## src/rtl/tnoc_unpack_pkg.sv

```systemverilog
// tnoc_unpack_pkg: shared state type, packet-type decode and counter sizing for the flit->packet unpacker
package tnoc_unpack_pkg;

    typedef enum logic [1:0] {
        S_HEADER,
        S_HDR_OUT,
        S_PAYLOAD
    } tnoc_unpack_state_e;

    localparam int PTYPE_RESPONSE_BIT = 7;

    function automatic logic is_response_ptype(input logic [7:0] ptype);
        return ptype[PTYPE_RESPONSE_BIT];
    endfunction

    // Counters index a buffer of `depth` entries; a depth of 1 still gets one bit.
    function automatic int cnt_width(input int depth);
        return (depth > 1) ? $clog2(depth) : 1;
    endfunction

endpackage

```

## src/rtl/tnoc_payload_packer.sv

```systemverilog
// tnoc_payload_packer: packs payload flits into one wide registered beat with a slot mask
//   clk, rst_n      clock, asynchronous active-low reset
//   in_valid        accepted payload flit (the parent only raises it on a handshake)
//   in_tail/in_data tail flag and data of that flit
//   flush           discard the partially filled accumulator
//   in_ready        a flit may be taken this cycle (only a completing flit can be blocked)
//   out_*           registered beat: valid/ready, data, contiguous slot mask, packet tail
module tnoc_payload_packer
    import tnoc_unpack_pkg::*;
#(
    parameter int FLIT_DATA_WIDTH = 256,
    parameter int PACK_FLITS      = 2
) (
    input  logic                                  clk,
    input  logic                                  rst_n,
    input  logic                                  in_valid,
    input  logic                                  in_tail,
    input  logic [FLIT_DATA_WIDTH-1:0]            in_data,
    input  logic                                  flush,
    output logic                                  in_ready,
    output logic                                  out_valid,
    input  logic                                  out_ready,
    output logic [PACK_FLITS*FLIT_DATA_WIDTH-1:0] out_data,
    output logic [PACK_FLITS-1:0]                 out_mask,
    output logic                                  out_last
);
    localparam int FDW = FLIT_DATA_WIDTH;
    localparam int PCW = cnt_width(PACK_FLITS);

    logic [PCW-1:0]            pcnt_q, pcnt_d;
    logic [PACK_FLITS*FDW-1:0] acc_q, acc_d;
    logic                      out_valid_q, out_valid_d;
    logic [PACK_FLITS*FDW-1:0] out_data_q, out_data_d;
    logic [PACK_FLITS-1:0]     out_mask_q, out_mask_d;
    logic                      out_last_q, out_last_d;
    logic                      completing;
    logic [PACK_FLITS*FDW-1:0] beat_data;
    logic [PACK_FLITS-1:0]     beat_mask;

    assign completing = (pcnt_q == PCW'(PACK_FLITS - 1)) || in_tail;
    // Non-completing flits only enter the accumulator, so they never wait on the sink.
    assign in_ready   = !completing || !out_valid_q || out_ready;

    always_comb begin
        beat_data                    = acc_q;
        beat_data[pcnt_q*FDW +: FDW] = in_data;
        for (int k = 0; k < PACK_FLITS; k++) beat_mask[k] = PCW'(k) <= pcnt_q;
        pcnt_d      = pcnt_q;
        acc_d       = acc_q;
        out_valid_d = out_valid_q && !out_ready;
        out_data_d  = out_data_q;
        out_mask_d  = out_mask_q;
        out_last_d  = out_last_q;
        if (flush) begin
            acc_d  = '0;
            pcnt_d = '0;
        end else if (in_valid && completing) begin
            // Slots above the completing flit are still zero because acc is cleared on every completion.
            out_valid_d = 1'b1;
            out_data_d  = beat_data;
            out_mask_d  = beat_mask;
            out_last_d  = in_tail;
            acc_d       = '0;
            pcnt_d      = '0;
        end else if (in_valid) begin
            acc_d  = beat_data;
            pcnt_d = pcnt_q + 1'b1;
        end
    end

    always_ff @(posedge clk or negedge rst_n) begin
        if (!rst_n) begin
            pcnt_q      <= '0;
            acc_q       <= '0;
            out_valid_q <= 1'b0;
            out_data_q  <= '0;
            out_mask_q  <= '0;
            out_last_q  <= 1'b0;
        end else begin
            pcnt_q      <= pcnt_d;
            acc_q       <= acc_d;
            out_valid_q <= out_valid_d;
            out_data_q  <= out_data_d;
            out_mask_q  <= out_mask_d;
            out_last_q  <= out_last_d;
        end
    end

    assign out_valid = out_valid_q;
    assign out_data  = out_data_q;
    assign out_mask  = out_mask_q;
    assign out_last  = out_last_q;

endmodule

```

## src/rtl/tnoc_packet_unpacker_packed.sv

```systemverilog
// tnoc_packet_unpacker_packed: turns a flit stream into one registered header plus packed payload beats
//   clk, rst_n                    clock, asynchronous active-low reset
//   flit_valid/ready/head/tail    input flit handshake and framing
//   flit_data                     flit payload; packet type is data[7:0] of the head flit
//   header_valid/ready            registered header handshake
//   header_data                   header flit i at [i*FDW+:FDW], unfilled slots zero
//   header_has_payload            payload beats follow this header
//   header_error                  header cut short by an early tail
//   payload_valid/ready           packed beat handshake
//   payload_data/flit_mask/last   beat contents, filled-slot mask, packet tail
//   protocol_error                one-cycle pulse on a framing error
module tnoc_packet_unpacker_packed
    import tnoc_unpack_pkg::*;
#(
    parameter int FLIT_DATA_WIDTH  = 256,
    parameter int REQ_HEADER_FLITS = 2,
    parameter int RSP_HEADER_FLITS = 1,
    parameter int MAX_HEADER_FLITS = 2,
    parameter int PACK_FLITS       = 2
) (
    input  logic                                        clk,
    input  logic                                        rst_n,
    input  logic                                        flit_valid,
    output logic                                        flit_ready,
    input  logic                                        flit_head,
    input  logic                                        flit_tail,
    input  logic [FLIT_DATA_WIDTH-1:0]                  flit_data,
    output logic                                        header_valid,
    input  logic                                        header_ready,
    output logic [MAX_HEADER_FLITS*FLIT_DATA_WIDTH-1:0] header_data,
    output logic                                        header_has_payload,
    output logic                                        header_error,
    output logic                                        payload_valid,
    input  logic                                        payload_ready,
    output logic [PACK_FLITS*FLIT_DATA_WIDTH-1:0]       payload_data,
    output logic [PACK_FLITS-1:0]                       payload_flit_mask,
    output logic                                        payload_last,
    output logic                                        protocol_error
);
    localparam int FDW = FLIT_DATA_WIDTH;
    localparam int HCW = cnt_width(MAX_HEADER_FLITS);

    tnoc_unpack_state_e              state_q, state_d;
    logic [HCW-1:0]                  hdr_cnt_q, hdr_cnt_d;
    logic [HCW-1:0]                  exp_m1_q, exp_m1_d;
    logic [MAX_HEADER_FLITS*FDW-1:0] hdr_buf_q, hdr_buf_d;
    logic                            header_valid_q, header_valid_d;
    logic                            has_payload_q, has_payload_d;
    logic                            header_error_q, header_error_d;
    logic                            protocol_error_q, protocol_error_d;
    logic [HCW-1:0]                  head_exp_m1, cur_exp_m1;
    logic                            hdr_done, hdr_path;
    logic                            pk_valid, pk_flush, pk_in_ready;

    // Header length comes from the head flit itself on slot 0, from the latched value afterwards.
    assign head_exp_m1 = is_response_ptype(flit_data[7:0]) ? HCW'(RSP_HEADER_FLITS - 1)
                                                           : HCW'(REQ_HEADER_FLITS - 1);
    assign cur_exp_m1  = (hdr_cnt_q == '0) ? head_exp_m1 : exp_m1_q;
    assign hdr_done    = (hdr_cnt_q == cur_exp_m1) || flit_tail;

    always_comb begin
        state_d          = state_q;
        hdr_cnt_d        = hdr_cnt_q;
        exp_m1_d         = exp_m1_q;
        hdr_buf_d        = hdr_buf_q;
        header_valid_d   = header_valid_q;
        has_payload_d    = has_payload_q;
        header_error_d   = header_error_q;
        protocol_error_d = 1'b0;
        flit_ready       = 1'b0;
        hdr_path         = 1'b0;
        pk_valid         = 1'b0;
        pk_flush         = 1'b0;
        unique case (state_q)
            S_HEADER: begin
                flit_ready = 1'b1;
                hdr_path   = flit_valid;
            end
            S_HDR_OUT: begin
                if (header_ready) begin
                    header_valid_d = 1'b0;
                    has_payload_d  = 1'b0;
                    header_error_d = 1'b0;
                    hdr_buf_d      = '0;
                    state_d        = header_has_payload ? S_PAYLOAD : S_HEADER;
                end
            end
            S_PAYLOAD: begin
                flit_ready = pk_in_ready;
                // A head here means the previous packet lost its tail: drop the partial beat
                // and decode this flit as a fresh header in the same cycle.
                if (flit_valid && pk_in_ready && flit_head) begin
                    protocol_error_d = 1'b1;
                    pk_flush         = 1'b1;
                    hdr_path         = 1'b1;
                end else if (flit_valid && pk_in_ready) begin
                    pk_valid = 1'b1;
                    state_d  = flit_tail ? S_HEADER : S_PAYLOAD;
                end
            end
            default: state_d = S_HEADER;
        endcase
        if (hdr_path) begin
            if (hdr_cnt_q == '0 && !flit_head) begin
                protocol_error_d = 1'b1;
            end else begin
                hdr_buf_d[hdr_cnt_q*FDW +: FDW] = flit_data;
                exp_m1_d                        = cur_exp_m1;
                if (hdr_done) begin
                    header_valid_d = 1'b1;
                    has_payload_d  = !flit_tail;
                    header_error_d = flit_tail && (hdr_cnt_q < cur_exp_m1);
                    hdr_cnt_d      = '0;
                    state_d        = S_HDR_OUT;
                end else begin
                    hdr_cnt_d = hdr_cnt_q + 1'b1;
                    state_d   = S_HEADER;
                end
            end
        end
    end

    always_ff @(posedge clk or negedge rst_n) begin
        if (!rst_n) begin
            state_q          <= S_HEADER;
            hdr_cnt_q        <= '0;
            exp_m1_q         <= '0;
            hdr_buf_q        <= '0;
            header_valid_q   <= 1'b0;
            has_payload_q    <= 1'b0;
            header_error_q   <= 1'b0;
            protocol_error_q <= 1'b0;
        end else begin
            state_q          <= state_d;
            hdr_cnt_q        <= hdr_cnt_d;
            exp_m1_q         <= exp_m1_d;
            hdr_buf_q        <= hdr_buf_d;
            header_valid_q   <= header_valid_d;
            has_payload_q    <= has_payload_d;
            header_error_q   <= header_error_d;
            protocol_error_q <= protocol_error_d;
        end
    end

    assign header_valid       = header_valid_q;
    assign header_data        = hdr_buf_q;
    assign header_has_payload = has_payload_q;
    assign header_error       = header_error_q;
    assign protocol_error     = protocol_error_q;

    tnoc_payload_packer #(
        .FLIT_DATA_WIDTH (FLIT_DATA_WIDTH),
        .PACK_FLITS      (PACK_FLITS)
    ) u_packer (
        .clk       (clk),
        .rst_n     (rst_n),
        .in_valid  (pk_valid),
        .in_tail   (flit_tail),
        .in_data   (flit_data),
        .flush     (pk_flush),
        .in_ready  (pk_in_ready),
        .out_valid (payload_valid),
        .out_ready (payload_ready),
        .out_data  (payload_data),
        .out_mask  (payload_flit_mask),
        .out_last  (payload_last)
    );

endmodule

```

## config.mk

```make
export PLATFORM = ihp-sg13g2
export DESIGN_NAME = tnoc_packet_unpacker_packed
export DESIGN_NICKNAME = d
export VERILOG_FILES = /design/src/rtl/tnoc_unpack_pkg.sv /design/src/rtl/tnoc_payload_packer.sv /design/src/rtl/tnoc_packet_unpacker_packed.sv
export SDC_FILE = /design/constraint.sdc
export NUM_CORES = 2
export LEC_CHECK = 0
export BUFFER_PORTS_ARGS = -buffer_cell sg13g2_buf_2
export CORE_ASPECT_RATIO = 1.75
export CORE_MARGIN = 24
export CORE_UTILIZATION = 55
export CTS_BUF_LIST = sg13g2_buf_16
export DETAILED_ROUTE_END_ITERATION = 6
export PLACE_DENSITY = 0.79
export SLEW_MARGIN = 20
export SYNTH_ARGS = -nofsm -noshare
export SYNTH_HDL_FRONTEND = slang
export SYNTH_SLANG_ARGS = --single-unit
```

## constraint.sdc

```tcl
create_clock -name clk -period 1.8 [get_ports clk]
set_input_delay 0.36 -clock clk [delete_from_list [all_inputs] [get_ports clk]]
set_output_delay 0.36 -clock clk [all_outputs]
set_load 0.02 [all_outputs]
```

After elaboration in Yosys (flattened, before gate mapping). Index checks and enable logic that the tools add are counted. W data, S select, Z words.

Equality and inequality tests: 3. Add/subtract/negate cells: 4. Muxes and demuxes: 50. Magnitude comparators: 2. Reductions and logical operators: 19. Bitwise logic cells: 3. Shift-type cells: 4.

Operator list (count): $mux W512 (7); $bwmux W512 (2); $shift A256 B34 Y512 const A (2); $shiftx A256 B34 Y512 (2); $neg A9 Y34 (2); $mux W1 (31); $mux W2 (7); $logic_and A1 B1 Y1 (6); $pmux W2 S3 (1); $logic_not A1 Y1 (5); $logic_or A1 B1 Y1 (4); $pmux W1 S2 (2); $reduce_and A2 Y1 (2); $not A1 Y1 (3); $reduce_bool A3 Y1 (1); $add A1 B1 Y1 const B (2); $eq A2 B1 Y1 const B (1); $eq A2 B2 Y1 const B (1); $logic_not A2 Y1 (1); $eq A1 B1 Y1 (1); $le A1 B1 Y1 const A (1); $lt A1 B1 Y1 (1).

Output and inout port bits: 1033. Register bits after elaboration: 1549. Input bits: 263. Logic and storage cells: 99.

Depth between registers and ports, before layout.
Depth in word-level cells: 11. Mapped depth: 13. Mapped depth without buffers: 6.

Cells and area by module. Synthesis repeated with hierarchy kept, for this count alone.

Cells, all modules: 5865. Area, all modules: 121969.4 sq um.

Modules (own cells, without submodules): tnoc_payload_packer (area each 80944.0 sq um, instances 1, seq. area each 50409.5 sq um, cells an instance 3587); tnoc_packet_unpacker_packed (area each 41025.4 sq um, instances 1, seq. area each 25474.2 sq um, cells an instance 2278).

Least setup slack after synthesis. No wires, ideal clock.

Path type: in2reg. Start: input port flit_tail. End: register u_packer.out_data_q[133] (netlist: u_packer.out_data[133]). Required time: 1.672 ns. Stages: 12. Buffers on the path: 7. Setup time: 0.128 ns. Arrival time: 1.380 ns. Slack: 0.292 ns. Cells stage by stage: buf_8 nor2_2 or2_1 buf_4 nand3_1 buf_4 or3_1 buf_8 buf_16 buf_8 buf_8 o21ai_1.

Cells in the longest elaborated chain, start to end: 10. Elaborated cells between the ends (all ways): 14. Those cells by class: mux: 5; bitwise: 1; reduce/logical: 8.

Ends and longest elaborated chain: start, declared (line tnoc_packet_unpacker_packed.sv:26) `input logic flit_tail,`; $logic_or A1 B1 Y1 * (line tnoc_payload_packer.sv:40) `assign completing = (pcnt_q == PCW'(PACK_FLITS - 1)) || in_tail;`; $logic_not A1 Y1 (line tnoc_payload_packer.sv:42) `assign in_ready = !completing || !out_valid_q || out_ready;`; $logic_or A1 B1 Y1 (2 in series) (line tnoc_payload_packer.sv:42); $logic_and A1 B1 Y1 (line tnoc_packet_unpacker_packed.sv:92, tnoc_packet_unpacker_packed.sv:96); $mux W1 / $logic_and A1 B1 Y1 (equally long branches) (line tnoc_packet_unpacker_packed.sv:96, tnoc_packet_unpacker_packed.sv:92); $mux W1 (line tnoc_packet_unpacker_packed.sv:92) `if (flit_valid && pk_in_ready && flit_head) begin`; $mux W1 (line tnoc_packet_unpacker_packed.sv:74) `unique case (state_q)`; $logic_and A1 B1 Y1 / $not A1 Y1 (equally long branches); $reduce_and A2 Y1 (no source line) *; end signal, assigned (line tnoc_payload_packer.sv:83) `out_data_q <= out_data_d;`; end, declared (line tnoc_payload_packer.sv:33) `logic [PACK_FLITS*FDW-1:0] out_data_q, out_data_d;`.

Mark *: on every way between the ends. The rest lies on a longest branch, timed or not. A chain may end at the register's enable or synchronous reset.

Worst setup path in the final report.
Start: register u_packer.out_valid_q (netlist: u_packer.out_valid). End: register u_packer.out_data_q[84] (netlist: u_packer.out_data[84]).

Cells in the longest elaborated chain, start to end: 9. Elaborated cells between the ends (all ways): 13. Those cells by class: mux: 5; bitwise: 1; reduce/logical: 7.

Ends and longest elaborated chain: start, declared (line tnoc_payload_packer.sv:32) `logic out_valid_q, out_valid_d;`; start signal, assigned (line tnoc_payload_packer.sv:82) `out_valid_q <= out_valid_d;`; $logic_not A1 Y1 * (line tnoc_payload_packer.sv:42); $logic_or A1 B1 Y1 * (2 in series) (line tnoc_payload_packer.sv:42); $logic_and A1 B1 Y1 * (line tnoc_packet_unpacker_packed.sv:92, tnoc_packet_unpacker_packed.sv:96); $mux W1 / $logic_and A1 B1 Y1 (equally long branches) (line tnoc_packet_unpacker_packed.sv:96, tnoc_packet_unpacker_packed.sv:92); $mux W1 (line tnoc_packet_unpacker_packed.sv:92); $mux W1 (line tnoc_packet_unpacker_packed.sv:74); $logic_and A1 B1 Y1 / $not A1 Y1 (equally long branches); $reduce_and A2 Y1 (no source line) *.

Marked as above.

==> flow_metrics.env <==
export IMPL_pwr_share_comb_pct=22.7
export IMPL_critPathArrivalTime_ns=1.97
export IMPL_p_leak_nw=5510
export IMPL_netlist_cell_type_count=25
export IMPL_drv_fanout=1
export IMPL_antenna_cells_inserted=0
export IMPL_vias=57997
export IMPL_fmax_ghz=0.598
export IMPL_drc=0
export IMPL_p_int_mw=89.9
export IMPL_fin_total_pwr_mw=123
export IMPL_postCtsSetupRepairBufs=0
export IMPL_violations="max-fanout violations"
export IMPL_setup_violations=0
export IMPL_syn_cell_area_sq_um=119000
export IMPL_cts_root_buf="buf_16"
export IMPL_rsz0062_at_grt="false"
export IMPL_wl_per_cell_um=37.9
export IMPL_path_clk_slew_ns=0.03
export IMPL_status="finished with violations"
export IMPL_cap_violations=0
export IMPL_gp_congestion=0.716
export IMPL_synthToLayoutAreaGrowth_pct=23.3
export IMPL_p_clk_share_pct=24.4
export IMPL_min_period_ns=1.67
export IMPL_dieWidth_um=400
export IMPL_cts_made_buffers=243
export IMPL_layout_nets=9028
export IMPL_synth_seq_cells=1549
export IMPL_first_pass_iters=5
export IMPL_row_count=162
export IMPL_netSwitchingFraction_pct=26.8
export IMPL_drive_gt1_share_pct=21.9
export IMPL_crit_path_max_fanout=8
export IMPL_tap_cell_count=0
export IMPL_pwr_share_seq_pct=52.9
export IMPL_clock_latency_ns=0.45
export IMPL_synth_top_cell_by_area="dfrbpq_1"
export IMPL_place_hpwl_um=267000
export IMPL_critical_path_buf_inv_count=6
export IMPL_fin_setup_tns_ns=0
export IMPL_pin_count=1296
export IMPL_cp_end_kind="flop"
export IMPL_worstPathCellList="nand2b_1 > buf_8 > or2_1 > nand3_1 > or3_2 > buf_8 > buf_8 > buf_8 > buf_2 > buf_1 > o21ai_1"
export IMPL_fin_worst_skew_ns=0.0165
export IMPL_ir_drop_uv=50500
export IMPL_critical_path_class="reg -> reg"
export IMPL_antenna_found_initial=0
export IMPL_slew_violations=0
export IMPL_die_area_sq_um=266000
export IMPL_hold_class="in -> reg"
export IMPL_p_switching_mw=32.9
export IMPL_crit_path_frequent_cell="buf_8"
export IMPL_start_util_pct=55.4
export IMPL_clockBufferDepth=4
export IMPL_slowest_stage="or3_2"
export IMPL_fin_ws_ns=0.128
export IMPL_cp_required_ns=2.10
export IMPL_grt_usage_pct=15.5
export IMPL_post_route_period_util_pct=92.9
export IMPL_yosysSeqAreaShare_pct=63.6
export IMPL_grt_pass1_wl_um=467000
export IMPL_yosys_warnings=1
export IMPL_portBuffers=1295
export IMPL_clock_sinks=1549
export IMPL_grt_max_degree=17
export IMPL_cts_tree="done"
export IMPL_synth_fp_nets=6748
export IMPL_cp_start_kind="flop"
export IMPL_hold_viol=0
export IMPL_dp_slack_ns=-0.263
export IMPL_critical_path_top_delay_family="buffers and inverters"
export IMPL_grt_ovfl_total=0
export IMPL_avgSynthCellArea_sq_um=18.4
export IMPL_p_per_area_nw_per_um2=834
export IMPL_die_h_um=664
export IMPL_syn_inst=6485
export IMPL_cpPeakStageDelay_ns=0.23
export IMPL_drtIter0Drc=4940
export IMPL_slew_headroom_pct=83.9
export IMPL_max_slew_worst_pin_slew_ns=0.404
export IMPL_synth_top_area_share_pct=63.6
export IMPL_synth_area_leaders="dfrbpq_1, o21ai_1, nand2_1"
export IMPL_ant_nets=0
export IMPL_core_sq_um=215000
export IMPL_grt_pass1_vias=54973
export IMPL_routed_wl_um=332000
export IMPL_vias_per_cell=6.62
export IMPL_cts_htree_levels=5
-- power groups by stage --
| stage | registers (mW) | logic, mW | clock network (mW) |
|---|---|---|---|
| 5_1_grt | 65.5 | 29.8 | 31.1 |
| 2_1_floorplan | 68.6 | 9.08 | 0 |
| 3_5_place_dp | 65.0 | 27.3 | 0 |
| 4_1_cts | 64.8 | 27.6 | 29.9 |
| 3_3_place_gp | 64.8 | 26.6 | 0 |
| 6_report | 64.9 | 27.9 | 30.0 |
-- cell type report --
cell class	count	area (sq um)
multi-input combinational	3902	33600
clock inverter	1	10.9
fill	9263	68200
inverter	515	2800
timing repair buffer	2554	23900
sequential	1549	75900
clock buffer	245	11100
-- cells in the mapped netlist, drive strengths merged --
cell type	number
nand2b	6
dfrbpq	1549
a21oi	514
buf	519
nor2b	516
and3	3
nand3	263
o21ai	1029
a22oi	261
inv	515
nor2	261
and2	4
or2	3
nand4	1
or3	1
nand2	1036
nor3	3
a21o	1
-- metrics by stage --
| stage | cell area [sq um] | instances | utilization, % | hold WS [ns] |
|---|---|---|---|---|
| 2_1_floorplan | 119000 | 6485 | - | 0.254 |
| 3_3_place_gp | 135000 | 8448 | 62.7 | 0.262 |
| 3_5_place_dp | 135000 | 8462 | 62.7 | 0.264 |
| 4_1_cts | 147000 | 8739 | 68.2 | 0.000658 |
| 5_1_grt | 147000 | 8766 | 68.4 | -0.00482 |
| 6_report | 147000 | 8766 | 68.4 | 0.110 |
-- routing by layer --
metal | routed length [um] | vias to the layer above | track usage, %
Metal1 | - | 27267 | -
Metal2 | 167000 | 27828 | 39.2
Metal3 | 139000 | 2838 | 22.7
Metal4 | 26000 | 64 | 1.51
Metal5 | 914 | - | 0.101
-- final timing paths --
kind	cells after the start	from	endpoint	slack (ns)
worst min-delay path	3	flit_data[76]	header_data[332]	0.11
worst max register to register	11	u_packer.out_valid	u_packer.out_data[84]	0.13
min in group asynchronous	2	rst_n	u_packer.out_data[231]	0.57
worst min register to register	1	u_packer.acc_q[477]	u_packer.acc_q[477]	0.27
worst max-delay path	11	u_packer.out_valid	u_packer.out_data[84]	0.13
max in group asynchronous	4	rst_n	u_packer.pcnt_q	0.62
-- cells by family after synthesis --
| logic type | count (synthesis) | share of synthesized area, % |
|---|---|---|
| simple gates | 2097 | 14.0 |
| compound gates | 1805 | 14.1 |
| buf+inv | 1034 | 8.36 |
| flops | 1549 | 63.6 |
-- state kept, by name, indices dropped and copies added, names as in the netlist --
| signal | flops |
|---|---|
| u_packer.pcnt_q | 1 |
| header_error | 1 |
| u_packer.acc_q | 512 |
| header_data | 512 |
| exp_m1_q | 1 |
| hdr_cnt_q | 1 |
| u_packer.out_valid | 1 |
| u_packer.out_last | 1 |
| u_packer.out_mask | 2 |
| state_q | 2 |
| u_packer.out_data | 512 |
| protocol_error | 1 |
| header_valid | 1 |
| header_has_payload | 1 |
-- worst min-delay path: stages --
cell,delay [ns]
buf_2,0.08
nand2_1,0.04
o21ai_1,0.04
-- placed cells by master, fill, tap and decap left out, drive strengths merged --
cell type    synthesis  routed
nor2b              516     516
nor3                 3       3
dlygate4sd3          0      58
nand2             1036    1036
or2                  3       3
buf                519    2741
inv                515     516
and2                 4       4
nand3              263     263
a21o                 1       1
a21oi              514     514
or3                  1       1
nand2b               6       6
and3                 3       3
nand4                1       1
nor2               261     261
a22oi              261     261
o21ai             1029    1029
dfrbpq            1549    1549
-- timing repair --
item,in CTS,in global routing
resized for setup,7,6
hold buffers,31,27
endpoints found under the hold margin,33,28
setup endpoints to repair,49,24
(Power assumes the default switching activity.)
